`src/rtl/button_pio_pkg.sv`:
```
// Shared constants for the button PIO: register map and default debounce length.
package button_pio_pkg;

  localparam logic [1:0] ADDR_DATA         = 2'd0;
  localparam logic [1:0] ADDR_POLARITY     = 2'd1;
  localparam logic [1:0] ADDR_IRQ_MASK     = 2'd2;
  localparam logic [1:0] ADDR_EDGE_CAPTURE = 2'd3;

  // 5 ms at 50 MHz
  localparam int DEFAULT_DEBOUNCE_CYCLES = 250000;

endpackage

```
`src/rtl/button_debounce.sv`:
```
// One button channel: 2-flop synchronizer followed by a debouncer.
// BUTTON_PIO_DEBOUNCE_EN builds the hold counter; otherwise stable follows sync2 each clock.
module button_debounce
  import button_pio_pkg::*;
#(
  parameter int   DEBOUNCE_CYCLES = DEFAULT_DEBOUNCE_CYCLES,
  parameter logic IDLE_LEVEL      = 1'b1
) (
  input  logic clk,
  input  logic reset_n,
  input  logic din_i,
  output logic stable_o,
  output logic update_o,
  output logic level_o
);

  if (DEBOUNCE_CYCLES < 1) begin : g_bad_cycles
    $error("button_debounce: DEBOUNCE_CYCLES must be at least 1");
  end

  logic sync1_q, sync2_q;
  logic stable_q, stable_d;
  logic mismatch;

  always_ff @(posedge clk or negedge reset_n) begin
    if (!reset_n) begin
      sync1_q  <= IDLE_LEVEL;
      sync2_q  <= IDLE_LEVEL;
      stable_q <= IDLE_LEVEL;
    end else begin
      sync1_q  <= din_i;
      sync2_q  <= sync1_q;
      stable_q <= stable_d;
    end
  end

  assign mismatch = (sync2_q != stable_q);

`ifdef BUTTON_PIO_DEBOUNCE_EN
  localparam int CNT_W = (DEBOUNCE_CYCLES > 1) ? $clog2(DEBOUNCE_CYCLES) : 1;
  localparam logic [CNT_W-1:0] CNT_LAST = CNT_W'(DEBOUNCE_CYCLES - 1);

  logic [CNT_W-1:0] cnt_q, cnt_d;

  always_ff @(posedge clk or negedge reset_n) begin
    if (!reset_n) cnt_q <= '0;
    else          cnt_q <= cnt_d;
  end

  // Any return to the stable level restarts the hold window, so glitches leave no trace.
  always_comb begin
    update_o = mismatch && (cnt_q == CNT_LAST);
    stable_d = stable_q;
    cnt_d    = '0;
    if (update_o)      stable_d = sync2_q;
    else if (mismatch) cnt_d    = cnt_q + 1'b1;
  end
`else
  always_comb begin
    update_o = mismatch;
    stable_d = sync2_q;
  end
`endif

  assign stable_o = stable_q;
  assign level_o  = sync2_q;

endmodule

```
`src/rtl/qsys_system_button_pio.sv`:
```
// Avalon-MM button PIO: WIDTH debounced channels, per-bit edge polarity, W1C capture, masked IRQ.
// Debounce counters are built only when BUTTON_PIO_DEBOUNCE_EN is defined.
module qsys_system_button_pio
  import button_pio_pkg::*;
#(
  parameter int   WIDTH           = 4,
  parameter int   DEBOUNCE_CYCLES = DEFAULT_DEBOUNCE_CYCLES,
  parameter logic IDLE_LEVEL      = 1'b1
) (
  input  logic             clk,
  input  logic             reset_n,
  input  logic [WIDTH-1:0] in_port,
  input  logic [1:0]       address,
  input  logic             chipselect,
  input  logic             write_n,
  input  logic [31:0]      writedata,
  output logic [31:0]      readdata,
  output logic             irq
);

  if (WIDTH < 1 || WIDTH > 32) begin : g_bad_width
    $error("qsys_system_button_pio: WIDTH must be 1..32");
  end

  logic [WIDTH-1:0] data_w, update_w, level_w, set_w, clr_w;
  logic [WIDTH-1:0] pol_q, pol_d;
  logic [WIDTH-1:0] mask_q, mask_d;
  logic [WIDTH-1:0] cap_q, cap_d;
  logic [31:0]      rd_q, rd_d;
  logic             wr_en;
  logic             unused_wdata;

  for (genvar i = 0; i < WIDTH; i++) begin : g_ch
    button_debounce #(
      .DEBOUNCE_CYCLES (DEBOUNCE_CYCLES),
      .IDLE_LEVEL      (IDLE_LEVEL)
    ) u_deb (
      .clk      (clk),
      .reset_n  (reset_n),
      .din_i    (in_port[i]),
      .stable_o (data_w[i]),
      .update_o (update_w[i]),
      .level_o  (level_w[i])
    );
  end

  assign wr_en        = chipselect && !write_n;
  assign unused_wdata = ^writedata;

  // Polarity 0 selects a new level of 0 (press), 1 selects a new level of 1 (release).
  assign set_w = update_w & ~(level_w ^ pol_q);

  always_comb begin
    pol_d  = pol_q;
    mask_d = mask_q;
    clr_w  = '0;
    if (wr_en) begin
      case (address)
        ADDR_POLARITY:     pol_d  = writedata[WIDTH-1:0];
        ADDR_IRQ_MASK:     mask_d = writedata[WIDTH-1:0];
        ADDR_EDGE_CAPTURE: clr_w  = writedata[WIDTH-1:0];
        default:           ;
      endcase
    end
    // A set on the same clock as its clear wins so no press is lost.
    cap_d = (cap_q & ~clr_w) | set_w;
  end

  always_comb begin
    rd_d = '0;
    case (address)
      ADDR_DATA:         rd_d[WIDTH-1:0] = data_w;
      ADDR_POLARITY:     rd_d[WIDTH-1:0] = pol_q;
      ADDR_IRQ_MASK:     rd_d[WIDTH-1:0] = mask_q;
      ADDR_EDGE_CAPTURE: rd_d[WIDTH-1:0] = cap_q;
      default:           rd_d = '0;
    endcase
  end

  always_ff @(posedge clk or negedge reset_n) begin
    if (!reset_n) begin
      pol_q  <= '0;
      mask_q <= '0;
      cap_q  <= '0;
      rd_q   <= '0;
    end else begin
      pol_q  <= pol_d;
      mask_q <= mask_d;
      cap_q  <= cap_d;
      rd_q   <= rd_d;
    end
  end

  assign readdata = rd_q;
  assign irq      = |(cap_q & mask_q);

endmodule

```
`config.mk`:
```
export PLATFORM = asap7
export DESIGN_NAME = qsys_system_button_pio
export DESIGN_NICKNAME = d
export VERILOG_FILES = /design/src/rtl/button_pio_pkg.sv /design/src/rtl/button_debounce.sv /design/src/rtl/qsys_system_button_pio.sv
export SDC_FILE = /design/constraint.sdc
export NUM_CORES = 1
export LEC_CHECK = 0
export BUFFER_PORTS_ARGS = -buffer_cell BUFx2_ASAP7_75t_R
export CAP_MARGIN = 20
export CORE_UTILIZATION = 52
export CORNER = TC
export DETAILED_ROUTE_END_ITERATION = 10
export PLACE_DENSITY = 0.95
export SLEW_MARGIN = 20
export SYNTH_ARGS = -nofsm -noshare
export SYNTH_HDL_FRONTEND = slang
export SYNTH_HIERARCHICAL = 1
export SYNTH_MINIMUM_KEEP_SIZE = 0
export SYNTH_SLANG_ARGS = --single-unit
```
`constraint.sdc`:
```
# times in ps, capacitances in fF
create_clock -name clk -period 250 [get_ports clk]
set_input_delay 12.5 -clock clk [delete_from_list [all_inputs] [get_ports clk]]
set_output_delay 12.5 -clock clk [all_outputs]
set_load 10 [all_outputs]
```
`asap7_excerpts/config.mk`:
```
# Excerpt of asap7/config.mk
# A value set with ?= is a default, which the design's own settings replace.
export DONT_USE_CELLS          = *x1p*_ASAP7* *xp*_ASAP7*
export DONT_USE_CELLS          += SDF* ICG*
export PLACE_DENSITY ?= 0.60
export MIN_ROUTING_LAYER       ?= M2
export MIN_CLK_ROUTING_LAYER   ?= M4
export MAX_ROUTING_LAYER       ?= M7
```
`asap7_excerpts/tech.lef`:
```
# Excerpt of asap7/lef/asap7_tech_1x_201209.lef
LAYER M2
  TYPE ROUTING ;
  DIRECTION HORIZONTAL ;
  WIDTH 0.018 ;
  PITCH 0.045 0.036 ;
END M2
LAYER M3
  TYPE ROUTING ;
  DIRECTION VERTICAL ;
  PITCH 0.036 ;
  WIDTH 0.018 ;
END M3
LAYER M4
  TYPE ROUTING ;
  DIRECTION HORIZONTAL ;
  PITCH 0.048 ;
  WIDTH 0.024 ;
END M4
LAYER M5
  TYPE ROUTING ;
  DIRECTION VERTICAL ;
  PITCH 0.048 ;
  WIDTH 0.024 ;
END M5
LAYER M6
  TYPE ROUTING ;
  DIRECTION HORIZONTAL ;
  PITCH 0.064 ;
  WIDTH 0.032 ;
END M6
LAYER M7
  TYPE ROUTING ;
  DIRECTION VERTICAL ;
  PITCH 0.064 ;
  WIDTH 0.032 ;
  TYPE ROUTING ;
  DIRECTION VERTICAL ;
END M7
# Excerpt of asap7/lef/asap7sc7p5t_28_R_1x_220121a.lef
SITE asap7sc7p5t
  CLASS CORE ;
  SIZE 0.054 BY 0.270 ;
END asap7sc7p5t
```
`asap7_excerpts/setRC.tcl`:
```
# Excerpt of asap7/setRC.tcl
# kohm/um and fF/um, for estimates until the routed wires are extracted.
set_layer_rc -layer M2 -resistance 4.62311E-02 -capacitance 1.84542E-01
set_layer_rc -layer M3 -resistance 3.63251E-02 -capacitance 1.53955E-01
set_layer_rc -layer M4 -resistance 2.03083E-02 -capacitance 1.89434E-01
set_layer_rc -layer M5 -resistance 1.93005E-02 -capacitance 1.71593E-01
set_layer_rc -layer M6 -resistance 1.18619E-02 -capacitance 1.76146E-01
set_layer_rc -layer M7 -resistance 1.25311E-02 -capacitance 1.47030E-01
set_wire_rc -signal -resistance 3.23151E-02 -capacitance 1.73323E-01
set_wire_rc -clock -resistance 5.13971E-02 -capacitance 1.44549E-01
```
`asap7_excerpts/cells.lib`:
```
/* Parts of the Liberty data used for synthesis and timing (excerpt, values as in the source).
   Cells: for some kinds of gate, the type with the most instances after synthesis of run 1. Some
   cells of the worst setup path after synthesis of run 1 are included. Delay tables are given for
   some arcs of that path, cut to the rows and columns near its slews and loads. Where several
   tables fit an arc's edges, the slowest sets its delay; tables that set no delay on this path are
   left out. The other tables are samples, cut to their first index points. All files have the units
   and conditions of the first. Everything else is left out. */
/* asap7/lib/NLDM/asap7sc7p5t_AO_RVT_TT_nldm_211120.lib.gz */
library (asap7sc7p5t_AO_RVT_TT_nldm_211120) {
  delay_model : table_lookup;
  capacitive_load_unit (1,ff);
  leakage_power_unit : "1pW";
  time_unit : "1ps";
  voltage_unit : "1V";
  nom_temperature : 25;
  nom_voltage : 0.7;
  operating_conditions (PVT_0P7V_25C) {
    process : 1;
    temperature : 25;
    voltage : 0.7;
  }
  lu_table_template (delay_template_7x7_x1) {
    variable_1 : input_net_transition;
    variable_2 : total_output_net_capacitance;
  }
  cell (AO21x1_ASAP7_75t_R) {
    area : 0.08748;
    leakage_power () {
      value : 121.333;
    }
    pin (Y) {
      direction : output;
      function : "(A1 * A2) + (B)";
    }
    pin (A1) {
      direction : input;
      capacitance : 0.556025;
    }
    pin (A2) {
      direction : input;
      capacitance : 0.57002;
    }
    pin (B) {
      direction : input;
      capacitance : 0.570737;
    }
  }
  cell (AO221x1_ASAP7_75t_R) {
    area : 0.1458;
    pin (Y) {
      direction : output;
      function : "(A1 * A2) + (B1 * B2) + (C)";
      timing () {
        related_pin : "C";
        timing_sense : positive_unate;
        timing_type : combinational;
        when : "(A1 * !A2 * B1 * !B2)";
        cell_fall (delay_template_7x7_x1) {
          index_1 ("10, 20");
          index_2 ("2.88, 5.76, 11.52");
          values ( \
            "40.1273, 50.4464, 69.597", \
            "42.5917, 52.9165, 72.0667" \
          );
        }
      }
    }
    pin (A1) {
      direction : input;
      capacitance : 0.47191;
    }
    pin (A2) {
      direction : input;
      capacitance : 0.437606;
    }
    pin (B1) {
      direction : input;
      capacitance : 0.517836;
    }
    pin (B2) {
      direction : input;
      capacitance : 0.484954;
    }
    pin (C) {
      direction : input;
      capacitance : 0.481658;
    }
  }
}
/* asap7/lib/NLDM/asap7sc7p5t_INVBUF_RVT_TT_nldm_220122.lib.gz */
library (asap7sc7p5t_INVBUF_RVT_TT_nldm_211120) {
  cell (BUFx2_ASAP7_75t_R) {
    area : 0.0729;
    leakage_power () {
      value : 136.426;
    }
    pin (Y) {
      direction : output;
      function : "A";
    }
    pin (A) {
      direction : input;
      capacitance : 0.534279;
    }
  }
  cell (INVx1_ASAP7_75t_R) {
    area : 0.04374;
    leakage_power () {
      value : 51.1588;
    }
    pin (Y) {
      direction : output;
      function : "!A";
    }
    pin (A) {
      direction : input;
      capacitance : 0.619928;
    }
  }
}
/* asap7/lib/NLDM/asap7sc7p5t_OA_RVT_TT_nldm_211120.lib.gz */
library (asap7sc7p5t_OA_RVT_TT_nldm_211120) {
  lu_table_template (delay_template_7x7_x1) {
    variable_1 : input_net_transition;
    variable_2 : total_output_net_capacitance;
  }
  cell (OAI22x1_ASAP7_75t_R) {
    area : 0.1458;
    pin (Y) {
      direction : output;
      function : "(!A1 * !A2) + (!B1 * !B2)";
      timing () {
        related_pin : "A1";
        timing_sense : negative_unate;
        timing_type : combinational;
        when : "(!A2 * B1 * !B2)";
        cell_fall (delay_template_7x7_x1) {
          index_1 ("20, 40");
          index_2 ("0.72, 1.44");
          values ( \
            "13.8562, 16.1883", \
            "18.0855, 21.1571" \
          );
        }
      }
    }
    pin (A1) {
      direction : input;
      capacitance : 1.07027;
    }
    pin (A2) {
      direction : input;
      capacitance : 1.2082;
    }
    pin (B1) {
      direction : input;
      capacitance : 0.978748;
    }
    pin (B2) {
      direction : input;
      capacitance : 1.12179;
    }
  }
}
/* asap7/lib/NLDM/asap7sc7p5t_SEQ_RVT_TT_nldm_220123.lib */
library (asap7sc7p5t_SEQ_RVT_TT_nldm_220123) {
  lu_table_template (delay_template_7x7) {
    variable_1 : input_net_transition;
    variable_2 : total_output_net_capacitance;
  }
  power_lut_template (passive_power_template_7x1) {
    variable_1 : input_transition_time;
  }
  cell (DFFASRHQNx1_ASAP7_75t_R) {
    area : 0.37908;
    leakage_power () {
      value : 288.555;
    }
    pin (QN) {
      direction : output;
      function : "IQN";
      timing () {
        related_pin : "CLK";
        timing_sense : non_unate;
        timing_type : rising_edge;
        cell_rise (delay_template_7x7) {
          index_1 ("5, 10");
          index_2 ("1.44, 2.88");
          values ( \
            "56.4726, 65.0016", \
            "58.1956, 66.7304" \
          );
        }
      }
    }
    pin (CLK) {
      direction : input;
      capacitance : 0.462899;
      internal_power () {
        when : "(!D * !RESETN * !SETN * !QN)";
        rise_power (passive_power_template_7x1) {
          index_1 ("5, 10, 20");
          values ( \
            "0.267014, 0.264108, 0.259228" \
          );
        }
      }
    }
    pin (D) {
      direction : input;
      capacitance : 0.561679;
    }
    pin (RESETN) {
      direction : input;
      capacitance : 0.73979;
    }
    pin (SETN) {
      direction : input;
      capacitance : 1.07945;
    }
    ff (IQN,IQNN) {
      clear : "!SETN";
      clocked_on : "CLK";
      next_state : "!D";
      preset : "!RESETN";
    }
  }
}
```
* Word-level counts from Yosys, hierarchy flattened
Cells that the tools add are included.
Widths: inputs -> output; s select.
** Storage, ports and cells
- Memory bits (read-only) :: 0
- Bits of input ports :: 42
- Bits in registers :: 28
- Latch bits :: 0
- Logic and storage cells :: 39
- Memory bits (writable) :: 0
- Output and inout port bits :: 33
- Memories :: 0
** Operators by class
- $add $sub $neg :: 0
- Multiplexer cells :: 3
- Reductions and logical operators :: 6
- Bitwise gates (word level) :: 7
- Divide/modulo/power cells :: 0
- Equal/unequal tests :: 7
- Magnitude comparators :: 0
- Shifts and indexed selects :: 0
- $mul :: 0
** Operators by type and width (number)
- $pmux 4 s4 :: 1
- $and 4x4->4 :: 3
- $mux 4 :: 2
- $not 4->4 :: 2
- $eq 2x2->1 const B :: 2
- $ne 1x1->1 :: 4
- $or 4x4->4 :: 1
- $reduce_and 2->1 :: 2
- $reduce_or 4->1 :: 1
- $xor 4x4->4 :: 1
- $eq 2x1->1 const B :: 1
- $logic_not 2->1 :: 1
- $logic_and 1x1->1 :: 1
- $logic_not 1->1 :: 1

* Longest topological paths before layout
Gate-level depths: netlist of run 1.
- Word-level depth :: 6
- Mapped depth :: 6
- Gate-level depth less buffers :: 4

* By module
The synthesis of run 1 kept the hierarchy.
** Modules (own cells, without submodules)
- qsys_system_button_pio :: seq. area each 6.065 um^2, cells an instance 115, times used 1, area each 14.872 um^2
- button_debounce :: seq. area each 1.137 um^2, cells an instance 8, times used 4, area each 1.487 um^2

* Worst setup path before layout of run 1
OpenSTA, ideal clock, no wires.
- Path kind :: register to output
- Start point :: register cap_q[3]
- End point :: output irq
- Stages on the path, launching flop included :: 3
- Required time :: 237.5 ps
- Path slack :: 92.5 ps
- Data arrival time :: 145.0 ps
- Path buffers :: 0
- Path through :: DFFASRHQNx1 > OAI22x1 > AO221x1
** Between the ends
- Cells in the longest elaborated chain, start to end :: 2
** Ends and longest elaborated chain
- from (decl) :: line qsys_system_button_pio.sv:28 : logic [WIDTH-1:0] cap_q, cap_d;
- from (signal assigned) :: line qsys_system_button_pio.sv:89 : cap_q <= cap_d;
- $and 4x4->4 :: line qsys_system_button_pio.sv:95 : assign irq = |(cap_q & mask_q);
- $reduce_or 4->1 :: line qsys_system_button_pio.sv:95
- to (decl) :: line qsys_system_button_pio.sv:18 : output logic irq
Every way passes these cells.

* Worst setup path in the final report of run 1
Ends and elaborated chain as after synthesis.

* Cells and area after synthesis of run 1, for the excerpt's cell types
** Cells by type
- DFFASRHQNx1 :: number 28, area of all instances 10.614 um^2
- BUFx2 :: number 28, area of all instances 2.041 um^2
- INVx1 :: number 22, area of all instances 0.962 um^2
- AO21x1 :: number 10, area of all instances 0.875 um^2
- AO221x1 :: number 1, area of all instances 0.146 um^2
- OAI22x1 :: number 1, area of all instances 0.146 um^2
- other types (16) :: number 57, area of all instances 6.036 um^2
- all cells :: number 147, area of all instances 20.820 um^2

* Slew, load and delay along the worst setup path after synthesis of run 1
OpenSTA, ideal clock, no wires.
** Launch
- Path kind :: register to output
- Launch clock arrival :: 0.0 ps
** Arc by arc
- DFFASRHQNx1 :: pins CLK to QN, edges rise to rise, input transition 0.0 ps, load capacitance 2.67 fF, cell delay 62.0 ps, output arrival 62.0 ps
- OAI22x1 :: pins A1 to Y, edges rise to fall, input transition 37.4 ps, load capacitance 0.48 fF, cell delay 16.6 ps, output arrival 78.6 ps
- AO221x1 :: pins C to Y, edges fall to fall, input transition 17.4 ps, load capacitance 10.00 fF, cell delay 66.4 ps, output arrival 145.0 ps
** End of the path
- Data arrival time :: 145.0 ps
- Required time :: 237.5 ps
- Path slack :: 92.5 ps

==> results_dict.tcl, run 1 <==
set metrics [dict create \
    run_status "finished clean" \
    ant_nets 0 \
    dp.final_hpwl_um 240 \
    fin_cells 259 \
    slew_headroom 0.7500 \
    insertion_delay_ps 51 \
    grt_pass1_wl_um 559 \
    hold_viol_final 0 \
    clkPwrFrac 0.208 \
    vias 1291 \
    finalCritPeriodShare 0.9474 \
    cp.required_ps 238 \
    p_int_mw 0.1932 \
    grt.total_usage 0.06352 \
    p_leak_nw 14.82 \
    ys_warn_count 36 \
    die_w_um 8.327 \
    hold_start "address[0]" \
    setup_violations 0 \
    synth_top_area_share 0.5098 \
    cp_data_arrival_time_ps 224 \
    switching_share 0.3768 \
    fin_crit_ps 236.9 \
    numCtsBuffers 3 \
    setup_tns_ps 0 \
    synth.avg_cell_area_sq_um 0.1416 \
    syn_inst 147 \
    wl_per_cell_um 1.266 \
    hold_path_depth 3 \
    start_util 0.5352 \
    h-tree-depth 1 \
    crit_type "flop to primary output" \
    seq_power_share 0.462 \
    dr.pass1.iters 2 \
    core-area_sq_um 38.90 \
    vias_per_cell 4.985 \
    syn_to_final_growth_pct 21.64 \
    ys_types 22 \
    antenna-diode-count 0 \
    wirelength_um 328 \
    r2r-end "readdata[3]" \
    worst_slew_pin_slew_ps 80.01 \
    r2r_setup_slack_ps 88 \
    final_nets 256 \
    crit_start "cap_q[3]" \
    drt_first_iter_violations 17 \
    startpoint_type "flop" \
    worst_r2r_startpoint "g_ch[3].u_deb/stable_o" \
    seq_area_sq_um 10.61 \
    tritoncts "done" \
    min_to "readdata[1]" \
    cts.clk_slew.worst_paths_ps 47 \
    max-vdd-ir-drop_mv 3.701 \
    skew_ps 4.122 \
    cts.sinks 28 \
    reg2reg_depth 4 \
    die_area_sq_um 69.34 \
    route.detailed.drc 0 \
    worstPathMaxFanout 3 \
    cts_buffer_depth 2 \
    multiInputGateArea_sq_um 6.211 \
    placementRows 23 \
    yosys_register_bits 28 \
    comb_power_share 0.329 \
    p_sw_mw 0.1168 \
    drive_gt1_frac 0.3333 \
    cts.repair.resized 0 \
    io_buffers 18 \
    worstSetupEndpointType "primary output" \
    chipHeight_um 8.327 \
    fillCellCount 214 \
    synth_area_leaders "DFFASRHQNx1 51%, BUFx2 9.8%, INVx1 4.6%" \
    slew_violations 0 \
    netlist_area_sq_um 20.82 \
    grt_max_degree 17 \
    hold_path.class "primary input to flop" \
    power_density_nw_per_um2 12240 \
    gp_congestion 0.4786 \
    rsz0062_at_grt "false" \
    fmax_mhz 4222 \
    synth_top_cell_by_area "DFFASRHQNx1" \
    maxCapViolations 0 \
    first_global_vias 1338 \
    place_inst 229 \
    ys_seq_area_frac 0.5098 \
    cts_root_buffer "BUFx2" \
    io_pins 75 \
    grt-ovfl-total 0 \
]
==> flip-flops by register name, summed over array words and instances, names as in the netlist <==
signal	flops
g_ch.u_deb/sync1_q	4
pol_q	4
mask_q	4
readdata	4
g_ch.u_deb/level_o	4
g_ch.u_deb/stable_o	4
cap_q	4
==> area by class of cell <==
cell class | count | share of cell area
flip-flops and latches | 28 | 0.4191
multi-input cells | 57 | 0.2453
repair buffers | 44 | 0.1267
tie cells | 56 | 0.09672
well taps | 46 | 0.05296
inverters | 24 | 0.04375
clock buffers | 4 | 0.01554
==> synthesized netlist by cell type <==
cell type	instances
AND2x2	2
AND4x2	1
AO21x1	10
AO221x1	1
AOI21x1	6
BUFx2	28
BUFx6f	4
DFFASRHQNx1	28
INVx1	22
INVx2	1
INVx4	1
NAND2x1	10
NOR2x1	2
OA211x2	4
OA21x2	8
OAI22x1	1
OR2x2	2
OR4x1	2
TIEHIx1	5
TIELOx1	1
XOR2x1	4
XOR2x2	4
==> critical path: stages, from the launching register on <==
cell	delay (ps)
DFFASRHQNx1	81
OAI22x1	19
AO221x1	34
BUFx2	36
==> timing repair <==
action	CTS	global route
hold endpoints to repair	48	0
endpoints found under the setup margin	0	0
hold buffers	26	0
setup buffers	0	0
==> cell families (layout without fill, tap and decap cells) <==
family | Yosys count | after routing | share of synthesized area
buf+inv | 56 | 72 | 0.1793
xor+xnor | 8 | 8 | 0.06443
simple gates | 19 | 19 | 0.08263
flops | 28 | 28 | 0.5098
compound gates | 30 | 30 | 0.1513
other cells | 6 | 56 | 0.01261
==> power by group through the flow <==
| stage | clock, mW | combinational (mW) | sequential (mW) |
|---|---|---|---|
| after floorplan | 0 | 0.0912 | 0.146 |
| after global placement | 0 | 0.0936 | 0.147 |
| after detailed placement | 0 | 0.0948 | 0.148 |
| after CTS | 0.0654 | 0.102 | 0.143 |
| after global routing | 0.0681 | 0.106 | 0.144 |
| final | 0.0646 | 0.102 | 0.143 |
==> cells in the final DEF, fill, tap and decap left out <==
cell type | netlist | layout
XOR2x2 | 4 | 4
DFFASRHQNx1 | 28 | 28
AND2x2 | 2 | 2
INVx2 | 1 | 1
AOI21x1 | 6 | 6
INVx4 | 1 | 1
AO221x1 | 1 | 1
OA211x2 | 4 | 4
NAND2x1 | 10 | 10
INVx1 | 22 | 22
OA21x2 | 8 | 8
NOR2x1 | 2 | 2
OR2x2 | 2 | 2
BUFx2 | 28 | 47
OR4x1 | 2 | 2
XOR2x1 | 4 | 4
OAI22x1 | 1 | 1
TIELOx1 | 1 | 28
AO21x1 | 10 | 10
AND4x2 | 1 | 1
TIEHIx1 | 5 | 28
BUFx8 | 0 | 1
==> metal layers <==
layer	track usage	vias to the layer above	wire (um)
M1	-	489	-
M2	0.1201	692	102
M3	0.1344	82	170
M4	0.03110	28	37
M5	0.02562	0	18
M6	0	0	0
M7	0	-	0
==> worst max path at each step <==
stage / endpoint / slack, ps / cells after the start
3_5_place_dp: mask_q[1] / 45 / 5
2_1_floorplan: irq / 93 / 2
3_3_place_gp: mask_q[1] / 47 / 5
6_report: irq / 13 / 3
5_1_grt: irq / 8 / 3
4_1_cts: irq / 14 / 3
==> per-stage QoR <==
| stage | utilization | hold slack (ps) | area (sq um) | power [mW] | setup slack, ps |
|---|---|---|---|---|---|
| floorplan | - | -14.17 | 23.01 | 0.2368 | 92.53 |
| global placement | 0.5922 | 17.87 | 23.04 | 0.2407 | 47.45 |
| detailed placement | 0.5922 | 17.97 | 23.04 | 0.2424 | 45.42 |
| CTS | 0.6510 | 0.4446 | 25.33 | 0.3104 | 13.76 |
| global route | 0.6510 | 0.5633 | 25.33 | 0.3187 | 8.229 |
| finish | 0.6510 | 1.772 | 25.33 | 0.3100 | 13.15 |
Note: power is estimated with default switching activity, not from simulation.
==> run 2: changes to the inputs <==
--- a/config.mk
+++ b/config.mk
@@ -7,6 +7,7 @@
 export LEC_CHECK = 0
 export BUFFER_PORTS_ARGS = -buffer_cell BUFx2_ASAP7_75t_R
 export CAP_MARGIN = 20
+export CORE_ASPECT_RATIO = 1.75
 export CORE_UTILIZATION = 52
 export CORNER = TC
 export DETAILED_ROUTE_END_ITERATION = 10
==> run 2 against run 1 <==
Compared with the run above:
- worst setup slack better by 7.7 ps
- clock power shrank 22%
- sequential share of layout area down 0.50 points
- cell count grew 5.4%
- maximum frequency rose by 3.4%
- critical endpoint unchanged
==> results_dict.tcl, run 2 (synthesis results as in run 1) <==
set metrics [dict create \
    skew_ps 1.552 \
    start_util 0.5409 \
    worstPathMaxFanout 3 \
    path_depth 3 \
    max-vdd-ir-drop_mv 4.465 \
    setup_tns_ps 0 \
    setup_violations 0 \
    layout_commonest_cell "BUFx2" \
    worstSetupEndpointType "primary output" \
    pre_cts_ws_ps 49.07 \
    wl_m4_um 44 \
    cpPeakStageDelay_ps 78 \
    run_status "finished clean" \
    startpoint_type "flop" \
    worst_slew_pin_slew_ps 76.91 \
    drive_gt1_frac 0.3333 \
    p_int_mw 0.1802 \
    seq_power_share 0.484 \
    layout_common_cells "48 x BUFx2, 28 x TIELOx1, 28 x DFFASRHQNx1, 28 x TIEHIx1, 22 x INVx1" \
    critPathBufInv 1 \
    rsz0062_at_grt "false" \
    cts.clk_slew.worst_paths_ps 46 \
    numCtsBuffers 3 \
    tritoncts "done" \
    crit_type "flop to primary output" \
    switching_share 0.3919 \
    placementRows 30 \
    hold_viol_final 0 \
    fin_util 0.6659 \
    fin_crit_ps 229.1 \
    wl_per_cell_um 1.223 \
    slew_headroom 0.7597 \
    route.detailed.drc 0 \
    slew_violations 0 \
    grt_max_degree 17 \
    reg2reg_depth 4 \
    grt.total_usage 0.06409 \
    cts_buffer_depth 2 \
    first_global_vias 1366 \
    cts.sinks 28 \
    cts.repair.resized 0 \
    gp_congestion 0.5000 \
    drt_first_iter_violations 41 \
    vias_per_cell 4.692 \
    ant_nets 0 \
    p_leak_nw 14.65 \
    die_area_sq_um 70.34 \
    chipHeight_um 10.37 \
    vias 1281 \
    core-area_sq_um 38.49 \
    m3_length_um 183 \
    finalCritPeriodShare 0.9165 \
    io_buffers 18 \
    cts_root_buffer "BUFx2" \
    worst_r2r_startpoint "g_ch[3].u_deb/stable_o" \
    h-tree-depth 1 \
    die_w_um 6.783 \
    dp.final_hpwl_um 250.5 \
    p_sw_mw 0.1161 \
    path_cells "OAI22x1 > AO221x1 > BUFx2" \
    crit_start "cap_q[3]" \
    clkPwrFrac 0.169 \
    wl_m2_um 90 \
    critPathTopFamily "flip-flops" \
    grt-ovfl-total 0 \
    fmax_mhz 4364 \
    r2r_setup_slack_ps 86 \
    cp_data_arrival_time_ps 217 \
    syn_to_final_growth_pct 23.11 \
    final.setup.worst_slack_ps 20.87 \
    antenna-diode-count 0 \
    cp_slowest_cell "DFFASRHQNx1" \
    fillCellCount 207 \
    insertion_delay_ps 50 \
    cp.required_ps 238 \
    io_pins 75 \
    final_nets 257 \
    crit_end "irq" \
    hold_path.class "primary input to flop" \
    r2r-end "readdata[3]" \
    dr.pass1.iters 2 \
    maxCapViolations 0 \
    grt_pass1_wl_um 566 \
    power_density_nw_per_um2 11560 \
    wirelength_um 334 \
    comb_power_share 0.347 \
]
run 2: layer usage:
layer	GRT usage	up-vias	share of wire
M1	-	492	-
M2	0.1074	683	0.27
M3	0.1385	86	0.55
M4	0.03769	20	0.13
M5	0.02786	0	0.048
M6	0	0	0
M7	0	-	0
run 2: worst min-delay path by stage:
stage	start	end	slack, ps	cells past startpoint
floorplan	reset_n	g_ch[0].u_deb/level_o	-14	0
global placement	in_port[0]	g_ch[0].u_deb/sync1_q	18	1
detailed placement	in_port[1]	g_ch[1].u_deb/sync1_q	18	1
CTS	address[0]	readdata[1]	2	3
global route	address[0]	readdata[1]	0.9	3
finish	address[0]	readdata[1]	0.3	3
run 2: per-stage QoR:
| stage | hold WS, ps | instance area (sq um) | total power, mW | std cells |
|---|---|---|---|---|
| after floorplan | -14.17 | 23.01 | 0.2368 | 197 |
| after global placement | 17.88 | 23.44 | 0.2409 | 243 |
| after detailed placement | 17.98 | 23.44 | 0.2426 | 243 |
| after CTS | 2.323 | 25.63 | 0.2955 | 273 |
| after global routing | 0.8871 | 25.63 | 0.3044 | 273 |
| final | 0.3277 | 25.63 | 0.2963 | 273 |
run 2: worst register-to-register path, stage delays in order, from the launching register on:
cell	delay, ps
DFFASRHQNx1	75
INVx1	18
NAND2x1	9
OA211x2	36
AOI21x1	14
run 2: final cells by class:
class / count / area (sq um) / area share
inverter: 24 / 1.108 / 0.04323
timing repair buffer: 45 / 3.281 / 0.1280
multi-input combinational: 57 / 6.211 / 0.2423
tap: 60 / 1.750 / 0.06826
tie: 56 / 2.449 / 0.09556
clock buffer: 3 / 0.2187 / 0.008532
sequential: 28 / 10.61 / 0.4141
run 2: repair_timing:
item                                   4_1_cts  5_1_grt
setup buffers                                0        0
endpoints found under the hold margin       48        0
hold buffers                                27        0
run 2: power by group through the flow:
stage          clock network (mW)  registers (mW)  logic [mW]
5_1_grt                    0.0532           0.144       0.107
3_3_place_gp                    0           0.147      0.0937
2_1_floorplan                   0           0.146      0.0912
4_1_cts                    0.0498           0.143       0.102
6_report                   0.0501           0.143       0.103
3_5_place_dp                    0           0.148      0.0950
==> run 3: changes to the inputs <==
--- a/config.mk
+++ b/config.mk
@@ -5,10 +5,11 @@
 export SDC_FILE = /design/constraint.sdc
 export NUM_CORES = 1
 export LEC_CHECK = 0
-export BUFFER_PORTS_ARGS = -buffer_cell BUFx2_ASAP7_75t_R
+export ABC_AREA = 1
+export BUFFER_PORTS_ARGS = -buffer_cell BUFx4_ASAP7_75t_R
 export CAP_MARGIN = 20
 export CORE_ASPECT_RATIO = 1.75
-export CORE_UTILIZATION = 52
+export CORE_UTILIZATION = 55
 export CORNER = TC
 export DETAILED_ROUTE_END_ITERATION = 10
 export PLACE_DENSITY = 0.95
==> run 3 against run 2 <==
Compared with the run above:
- cell area increased by 23%
- largest power group is now combinational logic
- utilization decreased by 1.2 points
- worst setup slack got worse by 2.4 ps
- die area increased by 17%
- clock skew increased by 0.46 ps
==> results_dict.tcl, run 3 <==
set metrics [dict create \
    run_status "finished clean" \
    seq_power_share 0.417 \
    synth.avg_cell_area_sq_um 0.1436 \
    wirelength_um 368 \
    ys_types 19 \
    crit_start "cap_q[0]" \
    skew_ps 2.014 \
    r2r_setup_slack_ps 81 \
    crit_type "flop to primary output" \
    layout_commonest_cell "INVx1" \
    comb_power_share 0.431 \
    synth-main-ff-cell "DFFASRHQNx1" \
    slew_violations 0 \
    cts.repair.resized 0 \
    grt.total_usage 0.06080 \
    grt_max_degree 29 \
    hold_path.class "primary input to flop" \
    max-vdd-ir-drop_mv 3.752 \
    vias_per_cell 4.671 \
    layout_common_cells "33 x INVx1, 28 x TIELOx1, 28 x DFFASRHQNx1, 28 x TIEHIx1, 21 x BUFx2" \
    chipHeight_um 11.29 \
    switching_share 0.4492 \
    placementRows 34 \
    slew_headroom 0.5541 \
    p_sw_mw 0.1476 \
    ys_warn_count 36 \
    power_density_nw_per_um2 10450 \
    hold_viol_final 0 \
    async_flop_share 1.000 \
    cts_root_buffer "BUFx2" \
    wl_per_cell_um 1.176 \
    vias 1462 \
    antenna-diode-count 0 \
    setup_tns_ps 0 \
    syn_to_final_growth_pct 15.85 \
    final.setup.worst_slack_ps 18.45 \
    first_global_vias 1585 \
    clkPwrFrac 0.151 \
    synth_top_cell_by_area "DFFASRHQNx1" \
    drive_gt1_frac 0.2531 \
    worst_r2r_startpoint "g_ch[0].u_deb/level_o" \
    ant_nets 0 \
    io_pins 75 \
    route.detailed.drc 0 \
    h-tree-depth 1 \
    synth_top_area_share 0.3912 \
    drt_first_iter_violations 29 \
    io_buffers 18 \
    numCtsBuffers 3 \
    synth_area_leaders "DFFASRHQNx1 39%, BUFx2 7.5%, NAND3x1 7.1%" \
    fin_util 0.6537 \
    p_leak_nw 17.34 \
    pre_cts_ws_ps 72.21 \
    ys_seq_area_frac 0.3912 \
    grt_pass1_wl_um 643 \
    fmax_mhz 4319 \
    insertion_delay_ps 51 \
    fin_crit_ps 231.6 \
    core-area_sq_um 48.08 \
    start_util 0.5643 \
    worst_slew_pin_slew_ps 142.7 \
    setup_violations 0 \
    yosys-top-cells-count "33 x INVx1, 28 x BUFx2, 28 x DFFASRHQNx1, 13 x NAND2x2" \
    worstPathMaxFanout 2 \
    tritoncts "done" \
    grt-ovfl-total 0 \
    yosys_register_bits 28 \
    r2r-end "cap_q[0]" \
    dp.final_hpwl_um 300.8 \
    cp_data_arrival_time_ps 219 \
    gp_congestion 0.5007 \
    cts_buffer_depth 2 \
    die_w_um 7.309 \
    crit_end "irq" \
    cts.sinks 28 \
    worstSetupEndpointType "primary output" \
    startpoint_type "flop" \
    final_nets 289 \
    netlist_area_sq_um 27.13 \
    maxCapViolations 0 \
    die_area_sq_um 82.53 \
    dr.pass1.iters 2 \
    synth.most_common_cell "INVx1" \
    finalCritPeriodShare 0.9262 \
    reg2reg_depth 4 \
    cts.clk_slew.worst_paths_ps 44 \
    rsz0062_at_grt "false" \
    cp.required_ps 238 \
    p_int_mw 0.1810 \
    syn_inst 189 \
]
-- run 3: cell types whose count changed in the layout (fill, tap and decap cells not counted), moves of 11 or more --
cell,delta
BUFx4,+18
NAND2x2,+13
INVx1,+11
BUFx2,-27
OAI21x1,+12
NAND3x1,+12
NOR3x1,+12
-- run 3: layout make-up --
cell class	instances	area [sq um]
Clock buffer	3	0.2187
Fill cell	237	16.65
Inverter	36	1.706
Multi-Input combinational cell	86	11.31
Sequential cell	28	10.61
Tap cell	68	1.983
Tie cell	56	2.449
Timing Repair Buffer	36	3.149
-- run 3: worst max-delay path: stages, from the launching register on --
cell,delay [ps]
DFFASRHQNx1,72
INVx1,24
AOI22x1,17
NAND2x1,17
BUFx4,36
-- run 3: per-stage QoR --
stage / power, mW / hold WS, ps / std cells / area, sq um
after CTS: 0.3302 / 3.693 / 313 / 31.43
after global placement: 0.2766 / 24.99 / 292 / 29.90
after global routing: 0.3390 / 4.701 / 313 / 31.43
final: 0.3286 / 4.998 / 313 / 31.43
after floorplan: 0.2679 / -14.17 / 239 / 29.32
after detailed placement: 0.2783 / 25.04 / 292 / 29.90
-- run 3: cell families after synthesis --
kind of cell | count (synthesis) | share of synthesized area
AND/OR/NAND/NOR | 64 | 0.3052
AO/OA/AOI/OAI | 14 | 0.06233
other | 6 | 0.009672
flip-flops | 28 | 0.3912
XOR/XNOR | 8 | 0.04944
buffers and inverters | 69 | 0.1822
-- run 3: power groups by stage --
stage	clock, mW	combinational (mW)	sequential (mW)
floorplan	0	0.128	0.140
global placement	0	0.136	0.141
detailed placement	0	0.137	0.141
CTS	0.0510	0.142	0.137
global route	0.0531	0.148	0.138
finish	0.0498	0.142	0.137
-- run 3: layer usage --
metal	GRT usage	vias to the layer above	wire, um
M7	0	-	0
M6	0	0	0
M5	0.02389	0	16
M4	0.02730	21	47
M3	0.1328	99	203
M2	0.1113	761	100
M1	-	581	-
-- run 3: how the worst min path moves through the flow --
stage | start | to | slack, ps | cells after the start
final | writedata[0] | mask_q[0] | 5 | 4
after global placement | in_port[1] | g_ch[1].u_deb/sync1_q | 25 | 1
after floorplan | reset_n | g_ch[0].u_deb/level_o | -14 | 0
after global routing | writedata[0] | mask_q[0] | 5 | 4
after detailed placement | in_port[1] | g_ch[1].u_deb/sync1_q | 25 | 1
after CTS | writedata[0] | mask_q[0] | 4 | 4
-- run 3: timing repair --
item | CTS | global route
hold endpoints to repair | 44 | 0
hold buffers | 18 | 0
setup buffers | 0 | 0
